File: config.mk
export PLATFORM = asap7
export DESIGN_NAME = debounce_pulser
export DESIGN_NICKNAME = d
export VERILOG_FILES = /design/src/rtl/debounce_pkg.sv /design/src/rtl/debounce_channel.sv /design/src/rtl/debounce_pulser.sv
export SDC_FILE = /design/constraint.sdc
export NUM_CORES = 1
export LEC_CHECK = 0
export BUFFER_PORTS_ARGS = -buffer_cell BUFx3_ASAP7_75t_R
export CAP_MARGIN = 20
export CORE_UTILIZATION = 50
export CORNER = TC
export CTS_BUF_LIST = BUFx8_ASAP7_75t_R
export CTS_CLUSTER_DIAMETER = 15
export DETAILED_ROUTE_END_ITERATION = 8
export PLACE_DENSITY = 0.69
export SYNTH_ARGS = -nofsm -noshare
export SYNTH_HDL_FRONTEND = slang
export SYNTH_SLANG_ARGS = --single-unit
export TNS_END_PERCENT = 30
File: constraint.sdc
# times in ps, capacitances in fF
create_clock -name clock -period 770 [get_ports clock]
set_clock_uncertainty 5 [all_clocks]
set_input_delay 231 -clock clock [delete_from_list [all_inputs] [get_ports clock]]
set_output_delay 231 -clock clock [all_outputs]
set_load 0.5 [all_outputs]
File: src/rtl/debounce_pkg.sv
// debounce_pulser shared types.
// FSM state encoding and counter width helper.
package debounce_pkg;

  typedef enum logic [1:0] {
    IDLE = 2'd0,
    HELD = 2'd1,
    REL  = 2'd2
  } state_t;

  function automatic int clog2_max3(
    input int a,
    input int b,
    input int c
  );
    int m;
    m = (a > b) ? a : b;
    m = (m > c) ? m : c;
    return $clog2(m + 1);
  endfunction

endpackage

File: src/rtl/debounce_channel.sv
// One debounce channel: 2-flop synchroniser,
// press/release FSM, noise filter and auto-repeat.
module debounce_channel
  import debounce_pkg::*;
#(
  parameter int DEBOUNCE_CYC = 150000,
  parameter int REPEAT_DELAY = 25000000,
  parameter int REPEAT_RATE  = 5000000
) (
  input  logic clock,
  input  logic reset,
  input  logic btn_in,
  input  logic repeat_en,
  output logic level,
  output logic press_pulse,
  output logic release_pulse
);

  localparam int CNT_W =
    clog2_max3(DEBOUNCE_CYC, REPEAT_DELAY, REPEAT_RATE);

  localparam logic [CNT_W-1:0] DB_MAX = CNT_W'(DEBOUNCE_CYC);
  localparam logic [CNT_W-1:0] DB_END = CNT_W'(DEBOUNCE_CYC - 1);
  localparam logic [CNT_W-1:0] RD_END = CNT_W'(REPEAT_DELAY - 1);
  localparam logic [CNT_W-1:0] RR_END = CNT_W'(REPEAT_RATE - 1);

  logic [1:0]       sync;
  logic             s;
  state_t           state;
  logic [CNT_W-1:0] hold_cnt;
  logic [CNT_W-1:0] rel_cnt;
  logic [CNT_W-1:0] rep_cnt;
  logic             rep_armed;
  logic [CNT_W-1:0] rep_end;

  assign s = sync[1];

  // First repeat waits the long delay, later ones the short rate.
  assign rep_end = rep_armed ? RR_END : RD_END;

  always_ff @(posedge clock) begin
    if (reset) begin
      sync          <= '0;
      state         <= IDLE;
      level         <= 1'b0;
      press_pulse   <= 1'b0;
      release_pulse <= 1'b0;
      hold_cnt      <= '0;
      rel_cnt       <= '0;
      rep_cnt       <= '0;
      rep_armed     <= 1'b0;
    end else begin
      sync          <= {sync[0], btn_in};
      press_pulse   <= 1'b0;
      release_pulse <= 1'b0;
      unique case (state)
        IDLE: begin
          if (s) begin
            state       <= HELD;
            level       <= 1'b1;
            press_pulse <= 1'b1;
            hold_cnt    <= '0;
            rep_cnt     <= '0;
            rep_armed   <= 1'b0;
          end
        end
        HELD: begin
          if (hold_cnt != DB_MAX)
            hold_cnt <= hold_cnt + 1'b1;
          if (!s && hold_cnt == DB_MAX) begin
            state         <= REL;
            level         <= 1'b0;
            release_pulse <= 1'b1;
            hold_cnt      <= '0;
            rel_cnt       <= '0;
            rep_cnt       <= '0;
            rep_armed     <= 1'b0;
          end else if (s && repeat_en) begin
            if (rep_cnt == rep_end) begin
              press_pulse <= 1'b1;
              rep_cnt     <= '0;
              rep_armed   <= 1'b1;
            end else begin
              rep_cnt <= rep_cnt + 1'b1;
            end
          end else begin
            rep_cnt   <= '0;
            rep_armed <= 1'b0;
          end
        end
        REL: begin
          if (s)
            rel_cnt <= '0;
          else if (rel_cnt == DB_END) begin
            state   <= IDLE;
            rel_cnt <= '0;
          end else
            rel_cnt <= rel_cnt + 1'b1;
        end
        default: begin
          state     <= IDLE;
          level     <= 1'b0;
          hold_cnt  <= '0;
          rel_cnt   <= '0;
          rep_cnt   <= '0;
          rep_armed <= 1'b0;
        end
      endcase
    end
  end

endmodule

File: src/rtl/debounce_pulser.sv
// Multi-channel debouncer and edge pulser.
// Replicates debounce_channel and concatenates outputs.
module debounce_pulser
  import debounce_pkg::*;
#(
  parameter int N_CH         = 4,
  parameter int DEBOUNCE_CYC = 150000,
  parameter int REPEAT_DELAY = 25000000,
  parameter int REPEAT_RATE  = 5000000
) (
  input  logic            clock,
  input  logic            reset,
  input  logic [N_CH-1:0] btn_in,
  input  logic [N_CH-1:0] repeat_en,
  output logic [N_CH-1:0] level,
  output logic [N_CH-1:0] press_pulse,
  output logic [N_CH-1:0] release_pulse
);

  for (genvar i = 0; i < N_CH; i++) begin : g_ch
    debounce_channel #(
      .DEBOUNCE_CYC (DEBOUNCE_CYC),
      .REPEAT_DELAY (REPEAT_DELAY),
      .REPEAT_RATE  (REPEAT_RATE)
    ) u_ch (
      .clock         (clock),
      .reset         (reset),
      .btn_in        (btn_in[i]),
      .repeat_en     (repeat_en[i]),
      .level         (level[i]),
      .press_pulse   (press_pulse[i]),
      .release_pulse (release_pulse[i])
    );
  end

endmodule
; Word-level counts from Yosys, hierarchy flattened
; Cells that the tools add are included.
[word_totals]
ff_bits = 332
word_cells = 280
[classes]
addsub = 12
eq_ne = 48
n_mux = 128
bitwise_logic = 12
reduce_logical = 44
[op_table]
columns = operator, n
row1 = two-way mux 25 bit, 40
row2 = case mux 25 bit (3 select lines), 12
row3 = adder 25 x 1 -> 25 bit (second input constant), 12
row4 = equality test 25 x 18 -> 1 bit (second input constant), 8
row5 = equality test 25 bit, 4
row6 = inequality test 25 x 18 -> 1 bit (second input constant), 4
row7 = two-way mux 1 bit, 44
row8 = AND reduction 3 bit, 12
row9 = two-way mux 2 bit, 16
row10 = inequality test 2 x 1 -> 1 bit (second input constant), 12
row11 = case mux 1 bit (3 select lines), 8
row12 = case mux 2 bit (3 select lines), 4
row13 = inequality test 4 x 3 -> 1 bit (second input constant), 4
row14 = AND reduction 2 bit, 8
row15 = AND reduction 4 bit, 4
row16 = inequality test 3 x 1 -> 1 bit (second input constant), 4
row17 = inverter 1 bit, 12
row18 = equality test 2 x 1 -> 1 bit (second input constant), 4
row19 = equality test 2 bit (second input constant), 4
row20 = logical AND 1 bit, 8
row21 = zero test 2 bit, 4
row22 = inequality test 2 bit (second input constant), 4
row23 = case mux 1 bit (2 select lines), 4
row24 = OR reduction 2 bit, 4
row25 = zero test 1 bit, 4

; Longest topological paths before layout
; Gate-level depths: netlist (run 1).
[logic_depth]
word_depth = 6
depth_mapped = 9
ltp_nobuf = 6

; Modules after synthesis
; A second synthesis (run 1) with hierarchy kept.
[unflattened]
cells_unflattened = 1842
hier_area_um2 = 242.188
[by_module_without_submodules]
columns = mod, area_per_inst_um2, cells_each, n_inst, seq_area_each_um2
row1 = debounce_channel at g_ch[0].u_ch ..., 61.469, 469, 3, 24.203
row2 = debounce_channel at g_ch[3].u_ch, 57.781, 435, 1, 24.203

; Least setup slack after synthesis (run 1)
; OpenSTA, ideal clock, no wires.
[synth_path]
kind = in2reg
from = input reset
to = register g_ch[0].u_ch.hold_cnt[14]
required_ps = 744.7
setup_ps = 20.3
slack_ps = 355.8
n_path_buf = 3
arrival_ps = 388.9
cell_stages = 5
path_cell_list = BUFx2 -> BUFx2 -> NOR3x1 -> BUFx2 -> AND3x1
[synth_rtl]
columns = item, line_no
row1 = start: declaration, debounce_pulser.sv:12  ; input logic reset,
row2 = end signal: assignment, debounce_channel.sv:69  ; hold_cnt <= hold_cnt + 1'b1;
row3 = end: declaration, debounce_channel.sv:30  ; logic [CNT_W-1:0] hold_cnt;

; Worst setup path after layout (run 1)
[layout_path]
from = register g_ch[1].u_ch.hold_cnt[1]
to = register g_ch[1].u_ch.rel_cnt[3]
[layout_between]
elab_chain_len = 4
[layout_lines]
columns = item, line_no
row1 = start: declaration, debounce_channel.sv:30
row2 = start signal: assignment, debounce_channel.sv:69
row3 = equality test 25 x 18 -> 1 bit, debounce_channel.sv:70  ; if (!s && hold_cnt == DB_MAX) begin
row4 = logical AND 1 bit, debounce_channel.sv:70
row5 = inequality test 2 x 1 -> 1 bit (no source line), -
row6 = AND reduction 2 bit (no source line), -
row7 = end signal: assignment, debounce_channel.sv:98  ; rel_cnt <= rel_cnt + 1'b1;
row8 = end: declaration, debounce_channel.sv:31  ; logic [CNT_W-1:0] rel_cnt;
; Every way passes these cells.
; A chain may end at the register's enable or synchronous reset.

==> results of run 1 <==
==> state kept, by name (all words and copies together), names as in the netlist <==
signal,flops
g_ch.u_ch.sync,8
g_ch.u_ch.level,4
g_ch.u_ch.state,8
g_ch.u_ch.rep_armed,4
g_ch.u_ch.hold_cnt,100
g_ch.u_ch.rel_cnt,100
g_ch.u_ch.rep_cnt,100
g_ch.u_ch.release_pulse,4
g_ch.u_ch.press_pulse,4
==> cell usage in the layout, fill, tap and decap left out, drive strengths merged, types with 7 or more instances in the layout <==
cell type	count
DFFHQN	332
AND3	186
OR3	146
INV	136
OAI21	134
NAND2	132
OR4	89
OA211	87
BUF	82
OR2	67
AND4	59
AND2	51
NOR2	46
AO21	40
XOR2	35
OR5	33
OA21	27
AOI21	25
AND5	21
XNOR2	12
AO31	12
NOR3	7
==> area by class of cell <==
| type | count | area [um^2] |
|---|---|---|
| clock buffer | 55 | 9.62 |
| fill | 2315 | 216 |
| tap | 158 | 4.61 |
| timing repair buffer | 27 | 2.65 |
| clock inverter | 15 | 0.773 |
| multi-input combinational | 1226 | 125 |
| sequential | 332 | 96.8 |
| inverter | 121 | 5.31 |
==> metrics by stage <==
step	utilization	cell area [um^2]	hold slack [ps]
after detailed placement	0.509	234	44.3
after CTS	0.531	245	43.3
after global placement	0.508	234	44.0
after global routing	0.532	245	44.6
after floorplan	-	235	43.9
final	0.532	245	42.7
==> power by group <==
group          switching, mW  total, mW  internal, mW
Combinational         0.0217     0.0324        0.0105
Sequential           0.00352      0.520         0.516
Clock                  0.182      0.427         0.245
Total                  0.207      0.979         0.772
==> cells by family after synthesis <==
family | Yosys count | synth area share
AND/OR/NAND/NOR | 842 | 0.334
AO/OA/AOI/OAI | 337 | 0.168
buffers and inverters | 217 | 0.0540
XOR/XNOR | 47 | 0.0321
flip-flops | 332 | 0.412
==> layer usage <==
metal	vias up	part of all wire	wire (um)
M2	8583	0.43	1640
M5	0	0.022	82
M6	0	0	0
M7	-	0	0
M4	84	0.063	238
M1	6337	-	-
M3	554	0.48	1840
==> worst max-delay path by stage <==
stage | startpoint | end | slack, ps | depth (start not counted)
detailed placement | reset | g_ch[2].u_ch.level | 198 | 5
global route | g_ch[1].u_ch.hold_cnt[1] | g_ch[1].u_ch.rel_cnt[3] | 256 | 6
floorplan | reset | g_ch[0].u_ch.hold_cnt[14] | 356 | 5
CTS | g_ch[1].u_ch.hold_cnt[1] | g_ch[1].u_ch.rel_cnt[3] | 277 | 6
finish | g_ch[1].u_ch.hold_cnt[1] | g_ch[1].u_ch.rel_cnt[3] | 269 | 6
global placement | reset | g_ch[2].u_ch.level | 200 | 5
==> metrics.md, run 1 <==
| Metric | Value |
|---|---|
| Clk buf depth | `3` |
| CP max FO | `25` |
| Final Non-Filler Cells | `1934` |
| Count leader, synth | `DFFHQNx1` |
| Worst rel slew slack | `0.248` |
| CTS Sinks | `332` |
| Max-Cap Viols | `0` |
| Largest cells by area after synthesis | `DFFHQNx1, AND3x1, OAI21x1, OR3x1, NAND2x1` |
| Worst Hold Class | `flop to flop` |
| Mapped Area | `235 um^2` |
| Reg2Reg Capture Point | `g_ch[1].u_ch.rel_cnt[3]` |
| Worst path max stage delay | `119 ps` |
| Mapped Cells | `1775` |
| Worst reg2reg setup slack | `269 ps` |
| Sequential element share of the synthesized area | `0.412` |
| Startpoint Class | `flop` |
| Drt wl/cell | `1.97 um` |
| Remaining antenna violation count | `0` |
| Initial Utilization | `0.510` |
| Slew Limit Fails | `0` |
| Vias in the first global route | `14342` |
| Tot GR Track Use | `0.0811` |
| Worst-path cell chain | `AND4x1 > AND3x1 > AND3x1 > AO21x1 > OAI22x1 > OA211x2` |
| Status | `finished, final reports clean` |
| Initial DRT Pass Iterations | `4` |
| Detail Placement HPWL | `2530 um` |
| Slowest stage cell, crit path | `AO21x1` |
| Hold Crit Depth | `1` |
| Global-route wire length before repair | `6420 um` |
| Gpl congestion | `0.542` |
| Total Neg Setup Slack | `0 ps` |
| Setup crit end kind | `flop` |
| Fin. Hold Viols | `0` |
| GR Util M2 | `0.202` |
| Commonest register cell after synthesis | `DFFHQNx1` |
| Site Rows | `79` |
| Vias per std cell | `8.04` |
| Async set-reset flop share out of synthesis | `0` |
| Setup Viol. Count Final | `0` |
| Final setup margin | `269 ps` |
| VDD IR-drop max | `2.20 mV` |
| Hold bufs inserted after CTS | `0` |
| Via count | `15558` |
| Die area | `560 um^2` |
| DP Cell Count | `1862` |
| Yosys reg bits | `332` |
| Drt drc | `0` |
| Port Buffer Count | `21` |
| Grt M4 use | `0.0188` |
| Yosys Warn Count | `1` |
| Top cells by count, synth | `DFFHQNx1, AND3x1, OR3x1` |
| Period utilization | `0.650` |
| Die X | `23.7 um` |
| Worst hold start | `g_ch[0].u_ch.sync[0]` |
| CTS tree | `done` |
| Syn avg cell area | `0.132 um^2` |
| I/O pin total | `22` |
| P&R area growth vs syn | `4.38%` |
| Critical path type | `flop to flop` |
| Post-synth top area cell | `DFFHQNx1` |
| Root Buffer | `BUFx8` |
| Net count, final | `1760` |
| CP required | `840 ps` |
| Top Family by Delay on Critical Path | `compound AO/OA/AOI/OAI gates` |
| GRT Max-Usage Layer | `M2` |
| Synth Net Count | `1785` |
| Design Power | `0.979 mW` |
| Share of the synthesized area in the top cell type | `0.412` |
| Core box area | `461 um^2` |
| Leakage | `225 nW` |
| ANT cells | `0` |
| Largest net degree at the start of global routing | `37` |
| Post-CTS Setup Repair Bufs | `0` |
| Worst Path Buf+Inv | `0` |
| Pwr dens | `4000 nW/um^2` |
| Chip height | `23.7 um` |
| Placement Setup Slack | `198 ps` |
| Iter 0 DRT Violations | `403` |
| Synth cell types | `31` |
| CTS buffer count | `42` |
| Later-pin clock latency in the skew report | `85 ps` |
| H-tree depth | `2` |
| Reg clk slew, reported paths | `15 ps` |
| Share of layout cells above drive strength 1 | `0.214` |
| Reg2reg start | `g_ch[1].u_ch.hold_cnt[1]` |
| RSZ-0062 raised after global routing | `no` |
| Cell mode on critical path | `AND3x1` |
| Slew of the pin with the lowest slew margin | `241 ps` |
| Fmax | `2000 MHz` |
| Tmin final | `501 ps` |
| M3 GRT Util | `0.159` |
| Worst Path Arrival | `571 ps` |
| Total gr overflow | `0` |
| Worst reg-to-reg path cell count | `6` |
| WHS Endpoint | `g_ch[0].u_ch.sync[1]` |
| Post-Route WL | `3800 um` |
| Number of gates resized after cts | `0` |
Power figures use the tool's default switching activity.
==> run 2: changes to the inputs <==
clock period = 520 ps   (was 770 ps; I/O delays follow)
==> metrics.md, run 2 (same netlist as run 1, synthesis figures left out) <==
| Metric | Value |
|---|---|
| Largest net degree at the start of global routing | `37 (unchanged)` |
| Number of gates resized after cts | `0 (unchanged)` |
| H-tree depth | `2 (unchanged)` |
| Iter 0 DRT Violations | `350 (was 403)` |
| Period utilization | `0.809 (was 0.650)` |
| Initial DRT Pass Iterations | `4 (unchanged)` |
| Cell mode on critical path | `AND5x1 (was AND3x1)` |
| Most common cell after layout, fill and taps aside | `DFFHQNx1 (unchanged)` |
| Die X | `23.7 um (unchanged)` |
| Reg clk slew, reported paths | `15 ps (about the same)` |
| Root Buffer | `BUFx8 (unchanged)` |
| Pwr dens | `5800 nW/um^2 (was 4000 nW/um^2)` |
| Core box area | `461 um^2 (unchanged)` |
| Final instance area | `245 um^2 (about the same)` |
| CP required | `591 ps (was 840 ps)` |
| Die area | `560 um^2 (unchanged)` |
| CTS Sinks | `332 (unchanged)` |
| Net count, final | `1764 (was 1760)` |
| Worst Path Buf+Inv | `0 (unchanged)` |
| Detail Placement HPWL | `2550 um (was 2530 um)` |
| I/O pin total | `22 (unchanged)` |
| Worst Hold Class | `flop to flop (unchanged)` |
| Via count | `15513 (was 15558)` |
| Filler instances | `2283 (was 2315)` |
| Tmin final | `421 ps (was 501 ps)` |
| Startpoint Class | `flop (unchanged)` |
| Leakage | `224 nW (was 225 nW)` |
| Share of layout cells above drive strength 1 | `0.217 (was 0.214)` |
| Max-Cap Viols | `0 (unchanged)` |
| P&R area growth vs syn | `4.32% (was 4.38%)` |
| Slowest stage cell, crit path | `AOI21x1 (was AO21x1)` |
| CP max FO | `20 (was 25)` |
| Regs by FF count | `g_ch.u_ch.hold_cnt: 100 flops, g_ch.u_ch.rel_cnt: 100 flops, g_ch.u_ch.rep_cnt: 100 flops (unchanged)` |
| Setup crit end kind | `flop (unchanged)` |
| Worst path max stage delay | `68 ps (was 119 ps)` |
| Total Neg Setup Slack | `0 ps (unchanged)` |
| Vias in the first global route | `14359 (was 14342)` |
| Post-CTS Setup Repair Bufs | `0 (unchanged)` |
| CTS tree | `done (unchanged)` |
| Fmax | `2380 MHz (was 2000 MHz)` |
| Status | `finished, final reports clean (unchanged)` |
| Slew of the pin with the lowest slew margin | `168 ps (was 241 ps)` |
| Top Family by Delay on Critical Path | `compound AO/OA/AOI/OAI gates (unchanged)` |
| Later-pin clock latency in the skew report | `85 ps (about the same)` |
| Worst-path cell chain | `AND4x1 > AND5x1 > AND5x1 > AO21x1 > AOI21x1 > OA211x2 (was AND4x1 > AND3x1 > AND3x1 > AO21x1 > OAI22x1 > OA211x2)` |
| Tot GR Track Use | `0.0807 (was 0.0811)` |
| Initial Utilization | `0.510 (unchanged)` |
| RSZ-0062 raised after global routing | `no (unchanged)` |
| Design Power | `1.42 mW (was 0.979 mW)` |
| Critical path type | `flop to flop (unchanged)` |
| CTS buffer count | `41 (was 42)` |
| Gpl congestion | `0.543 (was 0.542)` |
| ANT cells | `0 (unchanged)` |
| Vias per std cell | `8.00 (was 8.04)` |
| Remaining antenna violation count | `0 (unchanged)` |
| Hold bufs inserted after CTS | `0 (unchanged)` |
| Fin. Hold Viols | `0 (unchanged)` |
| Drt wl/cell | `1.97 um (about the same)` |
| Most frequent cells in the layout | `DFFHQNx1, AND3x1, OR3x1 (unchanged)` |
| Setup Viol. Count Final | `0 (unchanged)` |
| Clk buf depth | `3 (unchanged)` |
| Total gr overflow | `0 (unchanged)` |
| Placed instance area | `235 um^2 (was 234 um^2)` |
| Drt drc | `0 (unchanged)` |
| Worst rel slew slack | `0.474 (was 0.248)` |
| Worst Path Arrival | `492 ps (was 571 ps)` |
| Global-route wire length before repair | `6390 um (was 6420 um)` |
| Site Rows | `79 (unchanged)` |
| Post-Route WL | `3820 um (was 3800 um)` |
| Port Buffer Count | `21 (unchanged)` |
| Chip height | `23.7 um (unchanged)` |
| VDD IR-drop max | `3.60 mV (was 2.20 mV)` |
| Slew Limit Fails | `0 (unchanged)` |
## run 2: changes by cell type in the layout (fill, tap and decap cells not counted), sizes merged
cell | previous run | this run
INV | 136 | 142
## run 2: worst paths after layout
check | from | slack, ps | cells past startpoint | to
setup / recovery | g_ch[3].u_ch.hold_cnt[20] | 99 | 6 | g_ch[3].u_ch.rel_cnt[8]
hold / removal | g_ch[0].u_ch.sync[0] | 43 | 1 | g_ch[0].u_ch.sync[1]
setup reg to reg | g_ch[3].u_ch.hold_cnt[20] | 99 | 6 | g_ch[3].u_ch.rel_cnt[8]
hold reg to reg | g_ch[0].u_ch.sync[0] | 43 | 1 | g_ch[0].u_ch.sync[1]
## run 2: metal layers
metal,up-vias,routed length [um],GRT usage
M1,6347,-,-
M2,8613,1650,0.197
M3,480,1860,0.160
M4,73,214,0.0176
M5,0,89,0.0197
M6,0,0,0
M7,-,0,0
## run 2: worst register-to-register path: cells and delay by family, from the launching register on
kind | cells | stage delay (ps)
AOI/OAI and AO/OA | 3 | 200
and+or+nand+nor | 3 | 141
DFF | 1 | 67
## run 2: area by class of cell
cell class	instances	area (um^2)	share of cell area
Clock buffer	50	8.75	0.0357
Clock inverter	21	1.11	0.00452
Timing Repair Buffer	32	3.03	0.0124
Multi-Input combinational cell	1226	125	0.512
Tap cell	158	4.61	0.0188
Inverter	121	5.31	0.0217
Sequential cell	332	96.8	0.395
## run 2: report_power, final
part	leakage (nW)	internal, mW	switching [mW]
Clock	12.8	0.333	0.270
Combinational	139	0.0160	0.0325
Sequential	72.7	0.764	0.00520
## run 2: through the flow
step,utilization,setup WS (ps),cells,hold WS (ps)
6_report,0.532,99.1,1940,42.8
5_1_grt,0.532,86.9,1940,43.1
4_1_cts,0.531,103,1937,43.2
3_5_place_dp,0.509,89.9,1866,44.7
3_3_place_gp,0.509,92.5,1865,44.5
2_1_floorplan,-,155,1775,43.9
==> run 3: changes to the inputs <==
ABC_AREA = 1   (was default)
PLACE_DENSITY = 0.71   (was 0.69)
clock period = 370 ps   (was 520 ps; I/O delays follow)
==> metrics.md, run 3 <==
| Metric | Value |
|---|---|
| Status | `finished, final reports clean (unchanged)` |
| Net count, final | `2786 (was 1764)` |
| M2 wire length | `2300 um (was 1650 um)` |
| Total gr overflow | `0 (unchanged)` |
| Remaining antenna violation count | `0 (unchanged)` |
| Number of gates resized after cts | `0 (unchanged)` |
| Critical path type | `flop to flop (unchanged)` |
| Setup crit end kind | `flop (unchanged)` |
| Syn avg cell area | `0.122 um^2 (was 0.132 um^2)` |
| Total Neg Setup Slack | `0 ps (unchanged)` |
| Largest family of logic cells by synthesized area | `simple AND/OR/NAND/NOR gates (unchanged)` |
| Fin. Hold Viols | `0 (unchanged)` |
| Share of layout cells above drive strength 1 | `0.183 (was 0.217)` |
| Later-pin clock latency in the skew report | `87 ps (was 85 ps)` |
| Worst Path Arrival | `391 ps (was 492 ps)` |
| Post-synthesis simple-gate area fraction | `0.376 (was 0.334)` |
| Mapped Area | `338 um^2 (was 235 um^2)` |
| Yosys reg bits | `332 (unchanged)` |
| Yosys Warn Count | `1 (unchanged)` |
| Synth cell types | `38 (was 31)` |
| Pwr dens | `6120 nW/um^2 (was 5800 nW/um^2)` |
| Post-CTS Setup Repair Bufs | `0 (unchanged)` |
| Slew of the pin with the lowest slew margin | `210 ps (was 168 ps)` |
| Post-synthesis adder-cell area fraction | `0 (unchanged)` |
| Max-Cap Viols | `0 (unchanged)` |
| Fmax | `3040 MHz (was 2380 MHz)` |
| XOR/XNOR Fraction of Synth Area | `0.0703 (was 0.0321)` |
| Post-synth top area cell | `DFFHQNx1 (unchanged)` |
| Drt wl/cell | `1.83 um (was 1.97 um)` |
| Placement Setup Slack | `46.1 ps (was 89.9 ps)` |
| Slew Limit Fails | `0 (unchanged)` |
| P&R area growth vs syn | `4.30% (was 4.32%)` |
| VDD IR-drop max | `3.49 mV (was 3.60 mV)` |
| Chip height | `28.0 um (was 23.7 um)` |
| Tmin final | `328 ps (was 421 ps)` |
| H-tree depth | `2 (unchanged)` |
| M4 Wirelength | `309 um (was 214 um)` |
| Vias per std cell | `7.00 (was 8.00)` |
| Area fraction in compound gates after synthesis | `0.188 (was 0.168)` |
| Root Buffer | `BUFx8 (unchanged)` |
| Top cells by count, synth | `NOR2x1, NAND2x1, INVx1 (was DFFHQNx1, AND3x1, OR3x1)` |
| Synth Net Count | `2788 (was 1785)` |
| I/O pin total | `22 (unchanged)` |
| Core box area | `665 um^2 (was 461 um^2)` |
| Die area | `783 um^2 (was 560 um^2)` |
| Detail Route M3 WL | `2870 um (was 1860 um)` |
| Initial Utilization | `0.508 (was 0.510)` |
| Site Rows | `95 (was 79)` |
| Initial DRT Pass Iterations | `5 (was 4)` |
| Largest net degree at the start of global routing | `82 (was 37)` |
| Regs by FF count | `g_ch.u_ch.hold_cnt: 100 flops, g_ch.u_ch.rel_cnt: 100 flops, g_ch.u_ch.rep_cnt: 100 flops (unchanged)` |
| Most common cell after layout, fill and taps aside | `NOR2x1 (was DFFHQNx1)` |
| Clk buf depth | `3 (unchanged)` |
| Commonest register cell after synthesis | `DFFHQNx1 (unchanged)` |
| Vias in the first global route | `20910 (was 14359)` |
| Worst reg2reg setup slack | `42 ps (was 99 ps)` |
| CTS buffer count | `44 (was 41)` |
| CP required | `432 ps (was 591 ps)` |
| Worst Hold Class | `primary input to flop (was flop to flop)` |
| Count leader, synth | `NOR2x1 (was DFFHQNx1)` |
| Final setup margin | `41.6 ps (was 99.1 ps)` |
| Die X | `28.0 um (was 23.7 um)` |
| Iter 0 DRT Violations | `322 (was 350)` |
| Layout Utilization | `0.530 (was 0.532)` |
| Most frequent cells in the layout | `NOR2x1, INVx1, NAND2x1 (was DFFHQNx1, AND3x1, OR3x1)` |
| Share of the synthesized area in the top cell type | `0.287 (was 0.412)` |
| RSZ-0062 raised after global routing | `no (unchanged)` |
| Async set-reset flop share out of synthesis | `0 (unchanged)` |
| Detail Placement HPWL | `4090 um (was 2550 um)` |
| Mapped Cells | `2778 (was 1775)` |
| Largest cells by area after synthesis | `DFFHQNx1, NOR2x1, NAND2x1, AOI21x1, OAI21x1 (was DFFHQNx1, AND3x1, OAI21x1, OR3x1, NAND2x1)` |
| CTS Sinks | `332 (unchanged)` |
| Setup Viol. Count Final | `0 (unchanged)` |
| Worst rel slew slack | `0.344 (was 0.474)` |
| Tot GR Track Use | `0.0864 (was 0.0807)` |
| Period utilization | `0.888 (was 0.809)` |
| Via count | `21311 (was 15513)` |
| Hold bufs inserted after CTS | `0 (unchanged)` |
| Placed instance area | `341 um^2 (was 235 um^2)` |
| Sequential element share of the synthesized area | `0.287 (was 0.412)` |
| Port Buffer Count | `21 (unchanged)` |
| Startpoint Class | `flop (unchanged)` |
| Drt drc | `0 (unchanged)` |
| DR top layer | `M5 (unchanged)` |
| ANT cells | `0 (unchanged)` |
| Post-Route WL | `5580 um (was 3820 um)` |
| Gpl congestion | `0.565 (was 0.543)` |
| Final instance area | `352 um^2 (was 245 um^2)` |
| CTS tree | `done (unchanged)` |
| CP max FO | `31 (was 20)` |
| Leakage | `312 nW (was 224 nW)` |
| Filler instances | `3350 (was 2283)` |
| Reg clk slew, reported paths | `16 ps (was 15 ps)` |
| Global-route wire length before repair | `9490 um (was 6390 um)` |
## run 3: changes by cell type in the layout (fill, tap and decap cells not counted), moves of 88 or more
cell | previous run | this run
OAI21x1 | 134 | 222
XOR2x2 | 35 | 141
NAND2x1 | 132 | 354
INVx1 | 131 | 356
AOI21x1 | 25 | 262
NOR2x1 | 46 | 359
NAND3x1 | 5 | 100
OR3x1 | 146 | 32
## run 3: report_power, final
part / switching (mW) / total [mW] / internal (mW)
combinational: 0.108 / 0.143 / 0.0339
clock: 0.404 / 0.934 / 0.530
sequential: 0.00602 / 1.08 / 1.07
## run 3: area by class of cell
cell class | count | area [um^2] | area share
Clock buffer | 57 | 9.97 | 0.0283
Clock inverter | 20 | 1.05 | 0.00298
Inverter | 363 | 16.2 | 0.0461
Multi-Input combinational cell | 1969 | 214 | 0.608
Sequential cell | 332 | 96.8 | 0.275
Tap cell | 238 | 6.94 | 0.0197
Timing Repair Buffer | 66 | 7.03 | 0.0199
## run 3: final timing paths
kind                                                  to  cells past startpoint             startpoint
worst max register to register  g_ch[3].u_ch.rel_cnt[24]                      8  g_ch[3].u_ch.state[1]
worst max-delay path            g_ch[3].u_ch.rel_cnt[24]                      8  g_ch[3].u_ch.state[1]
worst min register to register      g_ch[1].u_ch.sync[1]                      1   g_ch[1].u_ch.sync[0]
worst min-delay path                g_ch[1].u_ch.sync[0]                      2              btn_in[1]
## run 3: cells by family after synthesis
kind of cell              count (synthesis)
xor gates and xnor gates                148
AOI/OAI and AO/OA                       557
and+or+nand+nor                        1264
buffers and inverters                   477
DFF                                     332
## run 3: metrics by stage
stage	total power, mW	std cells	hold slack, ps
floorplan	1.25	2778	43.9
CTS	2.17	3045	32.5
global route	2.22	3045	31.9
detailed placement	1.26	2968	45.1
finish	2.16	3045	38.9
global placement	1.26	2968	44.3
## run 3: worst max-delay path, stage by stage (launching register included)
cell and delay, ps:
DFFHQNx1 77, INVx3 17, NOR2x1 16, BUFx3 38, INVx1 33, AOI21x1 31
BUFx6f 40, OAI21x1 21, AOI21x1 16
## run 3: layer usage
metal | vias up | track usage
M3 | 635 | 0.185
M6 | 0 | 0
M2 | 11713 | 0.204
M1 | 8866 | -
M5 | 0 | 0.0140
M4 | 97 | 0.0133
M7 | - | 0
